[src/rtl/act_readout_sequencer.sv]
// act_readout_sequencer
// Drains activations from the accelerator host read port: issues act_no read
// requests walking PE 0..NUM_PE-1 per activation address, buffers returned
// {index, value} words in a first-word-fall-through FIFO, and streams them
// downstream. A credit limit of FIFO_DEPTH (in-flight + buffered) guarantees
// that returned data never overflows the FIFO.
//
// Handshake semantics (all three ports): a beat transfers on the rising clock
// edge where valid and ready are both high; the valid side holds its payload
// stable until that edge and never waits on ready to raise valid.
//   request : read_en       / read_rdy
//   return  : read_data_vld / read_data_rdy
//   output  : out_vld       / out_rdy

module act_readout_sequencer #(
  parameter int ADDR_W     = 16,
  parameter int RDATA_W    = 28,
  parameter int NUM_PE     = 64,
  parameter int FIFO_DEPTH = 4
) (
  input  logic               clk,
  input  logic               rst,
  input  logic               start,
  input  logic [11:0]        act_no,
  output logic               busy,
  output logic               done,
  output logic               idx_err,
  output logic               read_en,
  input  logic               read_rdy,
  output logic [ADDR_W-1:0]  read_addr,
  output logic               read_data_rdy,
  input  logic               read_data_vld,
  input  logic [RDATA_W-1:0] read_data,
  output logic               out_vld,
  input  logic               out_rdy,
  output logic [11:0]        out_idx,
  output logic [15:0]        out_act,
  output logic [1:0]         dbg_state
);

  localparam int AW = $clog2(FIFO_DEPTH);
  localparam int CW = AW + 1;
  localparam logic [5:0]  PE_LAST = 6'(NUM_PE - 1);
  localparam logic [CW:0] CREDIT_LIM = (CW + 1)'(FIFO_DEPTH);
  localparam logic [CW-1:0] FIFO_FULL_CNT = CW'(FIFO_DEPTH);

  typedef enum logic [1:0] {
    S_IDLE  = 2'd0,
    S_ISSUE = 2'd1,
    S_DRAIN = 2'd2,
    S_DONE  = 2'd3
  } state_t;

  state_t      state_q, state_d;
  logic [11:0] act_no_q, act_no_d;
  logic [11:0] issued_q, issued_d;
  logic [11:0] out_cnt_q, out_cnt_d;
  logic [11:0] exp_idx_q, exp_idx_d;
  logic [5:0]  pe_idx_q, pe_idx_d;
  logic [5:0]  act_addr_q, act_addr_d;
  logic [CW-1:0] inflight_q, inflight_d;
  logic        rd_en_q, rd_en_d;
  logic        idx_err_q, idx_err_d;

  logic [RDATA_W-1:0] mem_q [FIFO_DEPTH];
  logic [AW-1:0] wr_ptr_q, rd_ptr_q;
  logic [CW-1:0] count_q, count_d;

  logic          req_xfer;
  logic          rsp_acc;
  logic          pop;
  logic          fifo_full;
  logic          fifo_empty;
  logic [CW:0]   credit_sum;
  logic [RDATA_W-1:0] head;

  assign fifo_full  = (count_q == FIFO_FULL_CNT);
  assign fifo_empty = (count_q == '0);
  assign req_xfer   = rd_en_q && read_rdy;
  assign read_data_rdy = ((state_q == S_ISSUE) || (state_q == S_DRAIN)) && !fifo_full;
  assign rsp_acc    = read_data_vld && read_data_rdy;
  assign out_vld    = !fifo_empty;
  assign pop        = out_vld && out_rdy;
  assign head       = mem_q[rd_ptr_q];

  assign read_en   = rd_en_q;
  assign read_addr = ADDR_W'({pe_idx_q, 4'b0000, act_addr_q});
  assign busy      = (state_q == S_ISSUE) || (state_q == S_DRAIN);
  assign done      = (state_q == S_DONE);
  assign idx_err   = idx_err_q;
  assign out_idx   = out_vld ? head[27:16] : 12'd0;
  assign out_act   = out_vld ? head[15:0]  : 16'd0;
  assign dbg_state = state_q;

  // FIFO occupancy after this cycle's push/pop.
  always_comb begin
    count_d = count_q;
    if (rsp_acc && !pop) count_d = count_q + CW'(1);
    else if (!rsp_acc && pop) count_d = count_q - CW'(1);
  end

  // Next-state, counters, address walk, index check and request-valid generation.
  always_comb begin
    state_d    = state_q;
    act_no_d   = act_no_q;
    issued_d   = issued_q;
    out_cnt_d  = out_cnt_q;
    exp_idx_d  = exp_idx_q;
    pe_idx_d   = pe_idx_q;
    act_addr_d = act_addr_q;
    inflight_d = inflight_q;
    idx_err_d  = idx_err_q;
    rd_en_d    = 1'b0;
    credit_sum = '0;

    if (req_xfer) begin
      issued_d = issued_q + 12'd1;
      if (pe_idx_q == PE_LAST) begin
        pe_idx_d   = 6'd0;
        act_addr_d = act_addr_q + 6'd1;
      end else begin
        pe_idx_d = pe_idx_q + 6'd1;
      end
    end

    if (rsp_acc) begin
      exp_idx_d = exp_idx_q + 12'd1;
      if (read_data[27:16] != exp_idx_q) idx_err_d = 1'b1;
    end

    if (pop) out_cnt_d = out_cnt_q + 12'd1;

    // Simultaneous transfer and acceptance cancel out.
    if (req_xfer && !rsp_acc) inflight_d = inflight_q + CW'(1);
    else if (!req_xfer && rsp_acc) inflight_d = inflight_q - CW'(1);

    case (state_q)
      S_IDLE: begin
        if (start) begin
          act_no_d   = act_no;
          issued_d   = 12'd0;
          out_cnt_d  = 12'd0;
          exp_idx_d  = 12'd0;
          pe_idx_d   = 6'd0;
          act_addr_d = 6'd0;
          inflight_d = '0;
          state_d    = (act_no == 12'd0) ? S_DONE : S_ISSUE;
        end
      end
      S_ISSUE: begin
        if (req_xfer && (issued_q == act_no_q - 12'd1)) state_d = S_DRAIN;
      end
      S_DRAIN: begin
        if (pop && (out_cnt_q == act_no_q - 12'd1)) state_d = S_DONE;
      end
      S_DONE: begin
        state_d = S_IDLE;
      end
      default: state_d = S_IDLE;
    endcase

    // Registered request valid: raised only with credit left after this cycle,
    // so once high it stays high until it transfers.
    credit_sum = {1'b0, inflight_d} + {1'b0, count_d};
    rd_en_d = (state_d == S_ISSUE) && (issued_d < act_no_d) && (credit_sum < CREDIT_LIM);
  end

  // Control and counter registers.
  always_ff @(posedge clk) begin
    if (rst) begin
      state_q    <= S_IDLE;
      act_no_q   <= 12'd0;
      issued_q   <= 12'd0;
      out_cnt_q  <= 12'd0;
      exp_idx_q  <= 12'd0;
      pe_idx_q   <= 6'd0;
      act_addr_q <= 6'd0;
      inflight_q <= '0;
      rd_en_q    <= 1'b0;
      idx_err_q  <= 1'b0;
    end else begin
      state_q    <= state_d;
      act_no_q   <= act_no_d;
      issued_q   <= issued_d;
      out_cnt_q  <= out_cnt_d;
      exp_idx_q  <= exp_idx_d;
      pe_idx_q   <= pe_idx_d;
      act_addr_q <= act_addr_d;
      inflight_q <= inflight_d;
      rd_en_q    <= rd_en_d;
      idx_err_q  <= idx_err_d;
    end
  end

  // Return FIFO storage and pointers.
  always_ff @(posedge clk) begin
    if (rst) begin
      for (int i = 0; i < FIFO_DEPTH; i++) mem_q[i] <= '0;
      wr_ptr_q <= '0;
      rd_ptr_q <= '0;
      count_q  <= '0;
    end else begin
      if (rsp_acc) begin
        mem_q[wr_ptr_q] <= read_data;
        wr_ptr_q        <= wr_ptr_q + AW'(1);
      end
      if (pop) rd_ptr_q <= rd_ptr_q + AW'(1);
      count_q <= count_d;
    end
  end

endmodule
[config.mk]
export PLATFORM = asap7
export DESIGN_NAME = act_readout_sequencer
export DESIGN_NICKNAME = d
export VERILOG_FILES = /design/src/rtl/act_readout_sequencer.sv
export SDC_FILE = /design/constraint.sdc
export NUM_CORES = 1
export LEC_CHECK = 0
export BUFFER_PORTS_ARGS = -buffer_cell BUFx2_ASAP7_75t_R
export CAP_MARGIN = 5
export CORE_ASPECT_RATIO = 1.1
export CORE_MARGIN = 2.5
export CORE_UTILIZATION = 55
export CORNER = BC
export CTS_CLUSTER_DIAMETER = 8
export DETAILED_ROUTE_END_ITERATION = 6
export PLACE_DENSITY = 0.76
export SKIP_LAST_GASP = 1
export SLEW_MARGIN = 20
export SYNTH_ARGS = -nofsm -noshare
export SYNTH_HDL_FRONTEND = slang
export SYNTH_SLANG_ARGS = --single-unit
[constraint.sdc]
# times in ps, capacitances in fF
create_clock -name clk -period 600 [get_ports clk]
set_clock_uncertainty 20 [all_clocks]
set_input_delay 90 -clock clk [delete_from_list [all_inputs] [get_ports clk]]
set_output_delay 90 -clock clk [all_outputs]
set_load 5 [all_outputs]
Word-level counts from Yosys, hierarchy flattened
Memories as Yosys holds them, arrays and structs flattened. A register that Yosys moved wholly into a read port is not among the register bits.
Cells that the tools add are included.
{ "word_totals": {"word_cells": 103, "in_bits": 46, "latch_bits": 0, "mem_bits_ro": 0, "ram_bits": 112, "memories": 1, "ff_bits": 74, "output_inout_bits": 52} }
{ "op_classes": {"div": 0, "eq_ne": 9, "n_reduce_logical": 23, "n_mux": 42, "multipliers": 0, "n_addsub": 13, "magnitude_cmp": 2, "n_bitwise": 0, "n_shift": 0} }
{ "memory_table": {"columns": ["name", "words", "word_bits", "read_ports", "rd_ports_with_merged_regs", "wr", "line_no", "source"], "rows": [
  ["mem_q", 4, 28, 1, 1, 4, "65", "logic [RDATA_W-1:0] mem_q [FIFO_DEPTH];"]
]} }
{ "op_table": {"columns": ["cell", "count"], "rows": [
  ["12-bit 2-to-1 mux", 12],
  ["6-bit 2-to-1 mux", 8],
  ["12-bit by 1-bit adder with 12-bit output, second input constant", 3],
  ["28-bit 2-to-1 mux", 1],
  ["28-bit OR reduction", 1],
  ["12-bit equality test", 2],
  ["3-bit 2-to-1 mux", 6],
  ["16-bit 2-to-1 mux", 1],
  ["2-bit 2-to-1 mux", 7],
  ["6-bit by 1-bit adder with 6-bit output, second input constant", 2],
  ["1-bit logical AND", 12],
  ["12-bit zero test", 1],
  ["12-bit < comparator", 1],
  ["12-bit != test", 1],
  ["12-bit by 1-bit subtractor with 12-bit output, second input constant", 1],
  ["2-bit case mux with 4 select lines", 1],
  ["3-bit by 1-bit adder with 3-bit output, second input constant", 2],
  ["6-bit equality test, second input constant", 1],
  ["1-bit 2-to-1 mux", 6],
  ["3-bit by 1-bit subtractor with 3-bit output, second input constant", 2],
  ["1-bit zero test", 5],
  ["2-bit by 1-bit adder with 2-bit output, second input constant", 2],
  ["3-bit by 3-bit adder with 4-bit output", 1],
  ["2-bit by 1-bit equality test with 1-bit output, second input constant", 2],
  ["other kinds (7)", 8]
]} }

Depth between registers and ports, before layout
{ "logic_depth": {"depth_word": 12, "depth_mapped": 11} }

Least setup slack after synthesis
Ideal clock, no wire load.
{ "synth_path": {"kind": "input to register", "startpoint": "in read_rdy", "endpoint": "reg act_addr_q[4]", "path_buffers": 1, "stages": 9, "arrival_ps": 307.4, "t_required_ps": 565.0, "setup_slack_ps": 257.6, "cell_sequence": "BUFx2 > INVx1 > OR5x1 > OR3x1 > OR2x2 > OR3x1 > OR3x1 > XNOR2x2 > AND2x2"} }
{ "synth_between": {"elab_chain_len": 4} }
{ "synth_lines": {"columns": ["element", "line_no", "source"], "rows": [
  ["start: declaration", "29", "input logic read_rdy,"],
  ["1-bit logical AND (*)", "79", "assign req_xfer = rd_en_q && read_rdy;"],
  ["6-bit 2-to-1 mux (*)", "116", "if (req_xfer) begin"],
  ["6-bit 2-to-1 mux", "139", "if (start) begin"],
  ["6-bit 2-to-1 mux (*)", "137", "case (state_q)"],
  ["end signal: assignment", "188", "act_addr_q <= act_addr_d;"],
  ["end: declaration", "60", "logic [5:0] act_addr_q, act_addr_d;"]
]} }
Mark *: on every way between the ends. The rest lies on a longest branch, timed or not.
A chain may end at the register's enable or synchronous reset.

==> results.sh <==
export IMPL_ys_types=44
export IMPL_worstRegToRegCells=8
export IMPL_io_pins=98
export IMPL_start_util_pct=56.49
export IMPL_synth_top_area_cell="DFFHQNx1"
export IMPL_syn2layout_area_growth_pct=5.887
export IMPL_worstPathRequired_ps=490
export IMPL_die_w_um=21.06
export IMPL_ff2ff_setup_slack_ps=241
export IMPL_internal_power_uw=854.4
export IMPL_min_period_ps=457.8
export IMPL_stdcell_count=1411
export IMPL_arrival_ps=348
export IMPL_cts_tree="done"
export IMPL_syn_area_um2=156.0
export IMPL_synth_top_cells_by_count="188 x DFFHQNx1, 137 x INVx1, 129 x NAND2x1, 98 x OA211x2, 94 x OA21x2"
export IMPL_max_freq_mhz=2185
export IMPL_vias=10760
export IMPL_synthArstFlopShare_pct=0
export IMPL_switchingPower_uw=309.3
export IMPL_ctsHoldBuffers=0
export IMPL_reg2reg_from="count_q[1]"
export IMPL_cts_resized=0
export IMPL_ant_nets=0
export IMPL_drtIter0Drc=353
export IMPL_syn_avg_cell_area_um2=0.1244
export IMPL_power_frac_seq_pct=44.4
export IMPL_syn_inst=1254
export IMPL_drc=0
export IMPL_setup_violations_final=0
export IMPL_yosys_most_used_dff="DFFHQNx1"
export IMPL_rr_endpoint="out_cnt_q[11]"
export IMPL_clock_sinks=188
export IMPL_timing_final_ws_setup_ps=142.2
export IMPL_rows=64
export IMPL_nets=1317
export IMPL_status="finished, final reports clean"
export IMPL_cp_start_kind="register"
export IMPL_clkTransAtPathRegs_ps=13
export IMPL_crit_fanout=29
export IMPL_viasPerCell=7.627
export IMPL_min_path_type="reg2reg"
export IMPL_clk_path_buf_depth=2
export IMPL_p_sw_share_pct=26.58
export IMPL_power_uw=1164
export IMPL_crit_type="reg2out"
export IMPL_fin_crit_sh_pct=76.29
export IMPL_slew_violations=0
export IMPL_fin_util_pct=59.81
export IMPL_rsz0062_at_grt="no"
export IMPL_slew_headroom_pct=27.75
export IMPL_clock_latency_ps=64
export IMPL_p_leak_uw=0.1109
export IMPL_p_clk_share_pct=38.3
export IMPL_place_ws_ps=210.2
export IMPL_postCtsSetupBuffers=0
export IMPL_synth_seq_area_share_pct=35.14
export IMPL_cts_buffers_inserted=17
export IMPL_tightest_slew_ps=231.2
export IMPL_synth_ff_latch_count=188
export IMPL_crit_path_end_kind="primary output"
export IMPL_fill_cells=1484
export IMPL_irDropWorstVdd_v=0.003416
export IMPL_ys_top_cells_by_area="DFFHQNx1 35%, OA211x2 7.3%, NAND2x1 7.2%, OA21x2 6.1%, OAI21x1 5.5%"
export IMPL_endpoint="out_idx[6]"
export IMPL_fin_setup_tns_ps=0
export IMPL_cts_root_buf="BUFx4"
export IMPL_grt_pass1_wl_um=4774
export IMPL_grt_max_degree=61
export IMPL_grt_use_total_pct=7.568
export IMPL_post_drt_wl_per_cell_um=2.157
export IMPL_yosysMostFrequentCell="DFFHQNx1"
export IMPL_core_area_um2=276.2
export IMPL_routed_wl_um=3043
export IMPL_die_height_um=22.66
export IMPL_ys_warn_count=1
export IMPL_finalWeightedCongestion=0.5397
export IMPL_htree_levels=4
export IMPL_power_density_nw_per_um2=7045
export IMPL_grt_pass1_vias=9535
export IMPL_max_cap_violations=0
export IMPL_numPortBuffers=93
export IMPL_dieArea_um2=477.3
export IMPL_n_antenna_cell=0
export IMPL_hpwl_um=2149
export IMPL_overflow=0
export IMPL_hold_viol_final=0
export IMPL_drive_gt1_share_pct=35.78
export IMPL_combPwrFrac_pct=17.3
export IMPL_yosys_area_top_type_share_pct=35.14
export IMPL_firstDrtPassIters=4
export IMPL_placed_cells=1380
worst max-delay path: stages (launching register included):
cell and delay, ps:
DFFHQNx1 92, INVx1 78, OA211x2 61, OA21x2 18, BUFx2 20
sequential cells by signal, indices dropped and copies added (netlist names), 6 cells and up, named ones only:
| name | count |
|---|---|
| act_addr_q | 6 |
| issued_q | 12 |
| act_no_q | 12 |
| exp_idx_q | 12 |
| out_cnt_q | 12 |
| pe_idx_q | 6 |
| mem_q | 112 |
cell usage in the layout (no fill, tap or decap), types with 3 or more instances in the layout:
cell and count:
OA211x2 98, NAND3x1 3, OA21x2 94, DFFHQNx1 187, NOR2x1 31, OR4x1 19
AND4x1 14, AO21x1 51, MAJx2 3, AOI21x1 7, AOI211x1 4, BUFx10 16
BUFx3 5, AO32x1 4, OR2x2 21, AND3x1 59, XOR2x2 27, BUFx2 95
NAND2x1 129, INVx1 137, OA31x2 4, TIELOx1 4, AND5x1 8, BUFx24 3
AND2x2 42, NOR3x1 8, OR5x1 11, OAI21x1 73, AO211x2 3, XNOR2x2 25
OR3x1 71
power by group through the flow:
stage          Combinational [µW]  Clock (µW)  Sequential, µW
3_5_place_dp                  201           0             533
5_1_grt                       210         463             518
4_1_cts                       201         449             517
6_report                      201         446             517
3_3_place_gp                  200           0             533
2_1_floorplan                 191           0             519
logic make-up after synthesis:
family	count (synthesis)	share of synthesized area [%]
other cells	1	0.02803
xor+xnor	53	5.457
buf+inv	240	8.980
fa+ha+maj	3	0.2523
compound gates	346	24.89
simple gates	423	25.25
flops	188	35.14
metal layers:
metal | global-route usage (%) | wire length (µm) | vias up
M5 | 1.809 | 80 | 0
M6 | 0 | 0 | 0
M1 | - | - | 4314
M4 | 2.459 | 305 | 67
M2 | 17.44 | 1192 | 5841
M7 | 0 | 0 | -
M3 | 15.00 | 1465 | 539
per-stage QoR:
stage	instance area (µm²)	hold slack, ps
3_5_place_dp	159.2	16.37
5_1_grt	165.2	17.20
2_1_floorplan	156.2	15.34
6_report	165.2	16.40
3_3_place_gp	159.2	16.31
4_1_cts	165.2	16.59
how the worst min path moves through the flow:
stage	start	endpoint	slack [ps]	depth (start not counted)
after floorplan	idx_err	idx_err	15	1
after global placement	idx_err	idx_err	16	1
after detailed placement	idx_err	idx_err	16	1
after CTS	idx_err	idx_err	17	1
after global routing	idx_err	idx_err	17	1
final	idx_err	idx_err	16	1
area by class of cell:
class | instances | area, µm² | share of cell area [%]
clock buffer | 27 | 5.599 | 3.389
clock inverter | 4 | 0.4082 | 0.2471
inverter | 137 | 5.992 | 3.627
multi-input combinational | 825 | 87.17 | 52.77
sequential | 188 | 54.84 | 33.19
tap | 128 | 3.732 | 2.259
tie | 4 | 0.1750 | 0.1059
timing repair buffer | 98 | 7.290 | 4.413
Note: power is estimated with default switching activity, not from simulation.
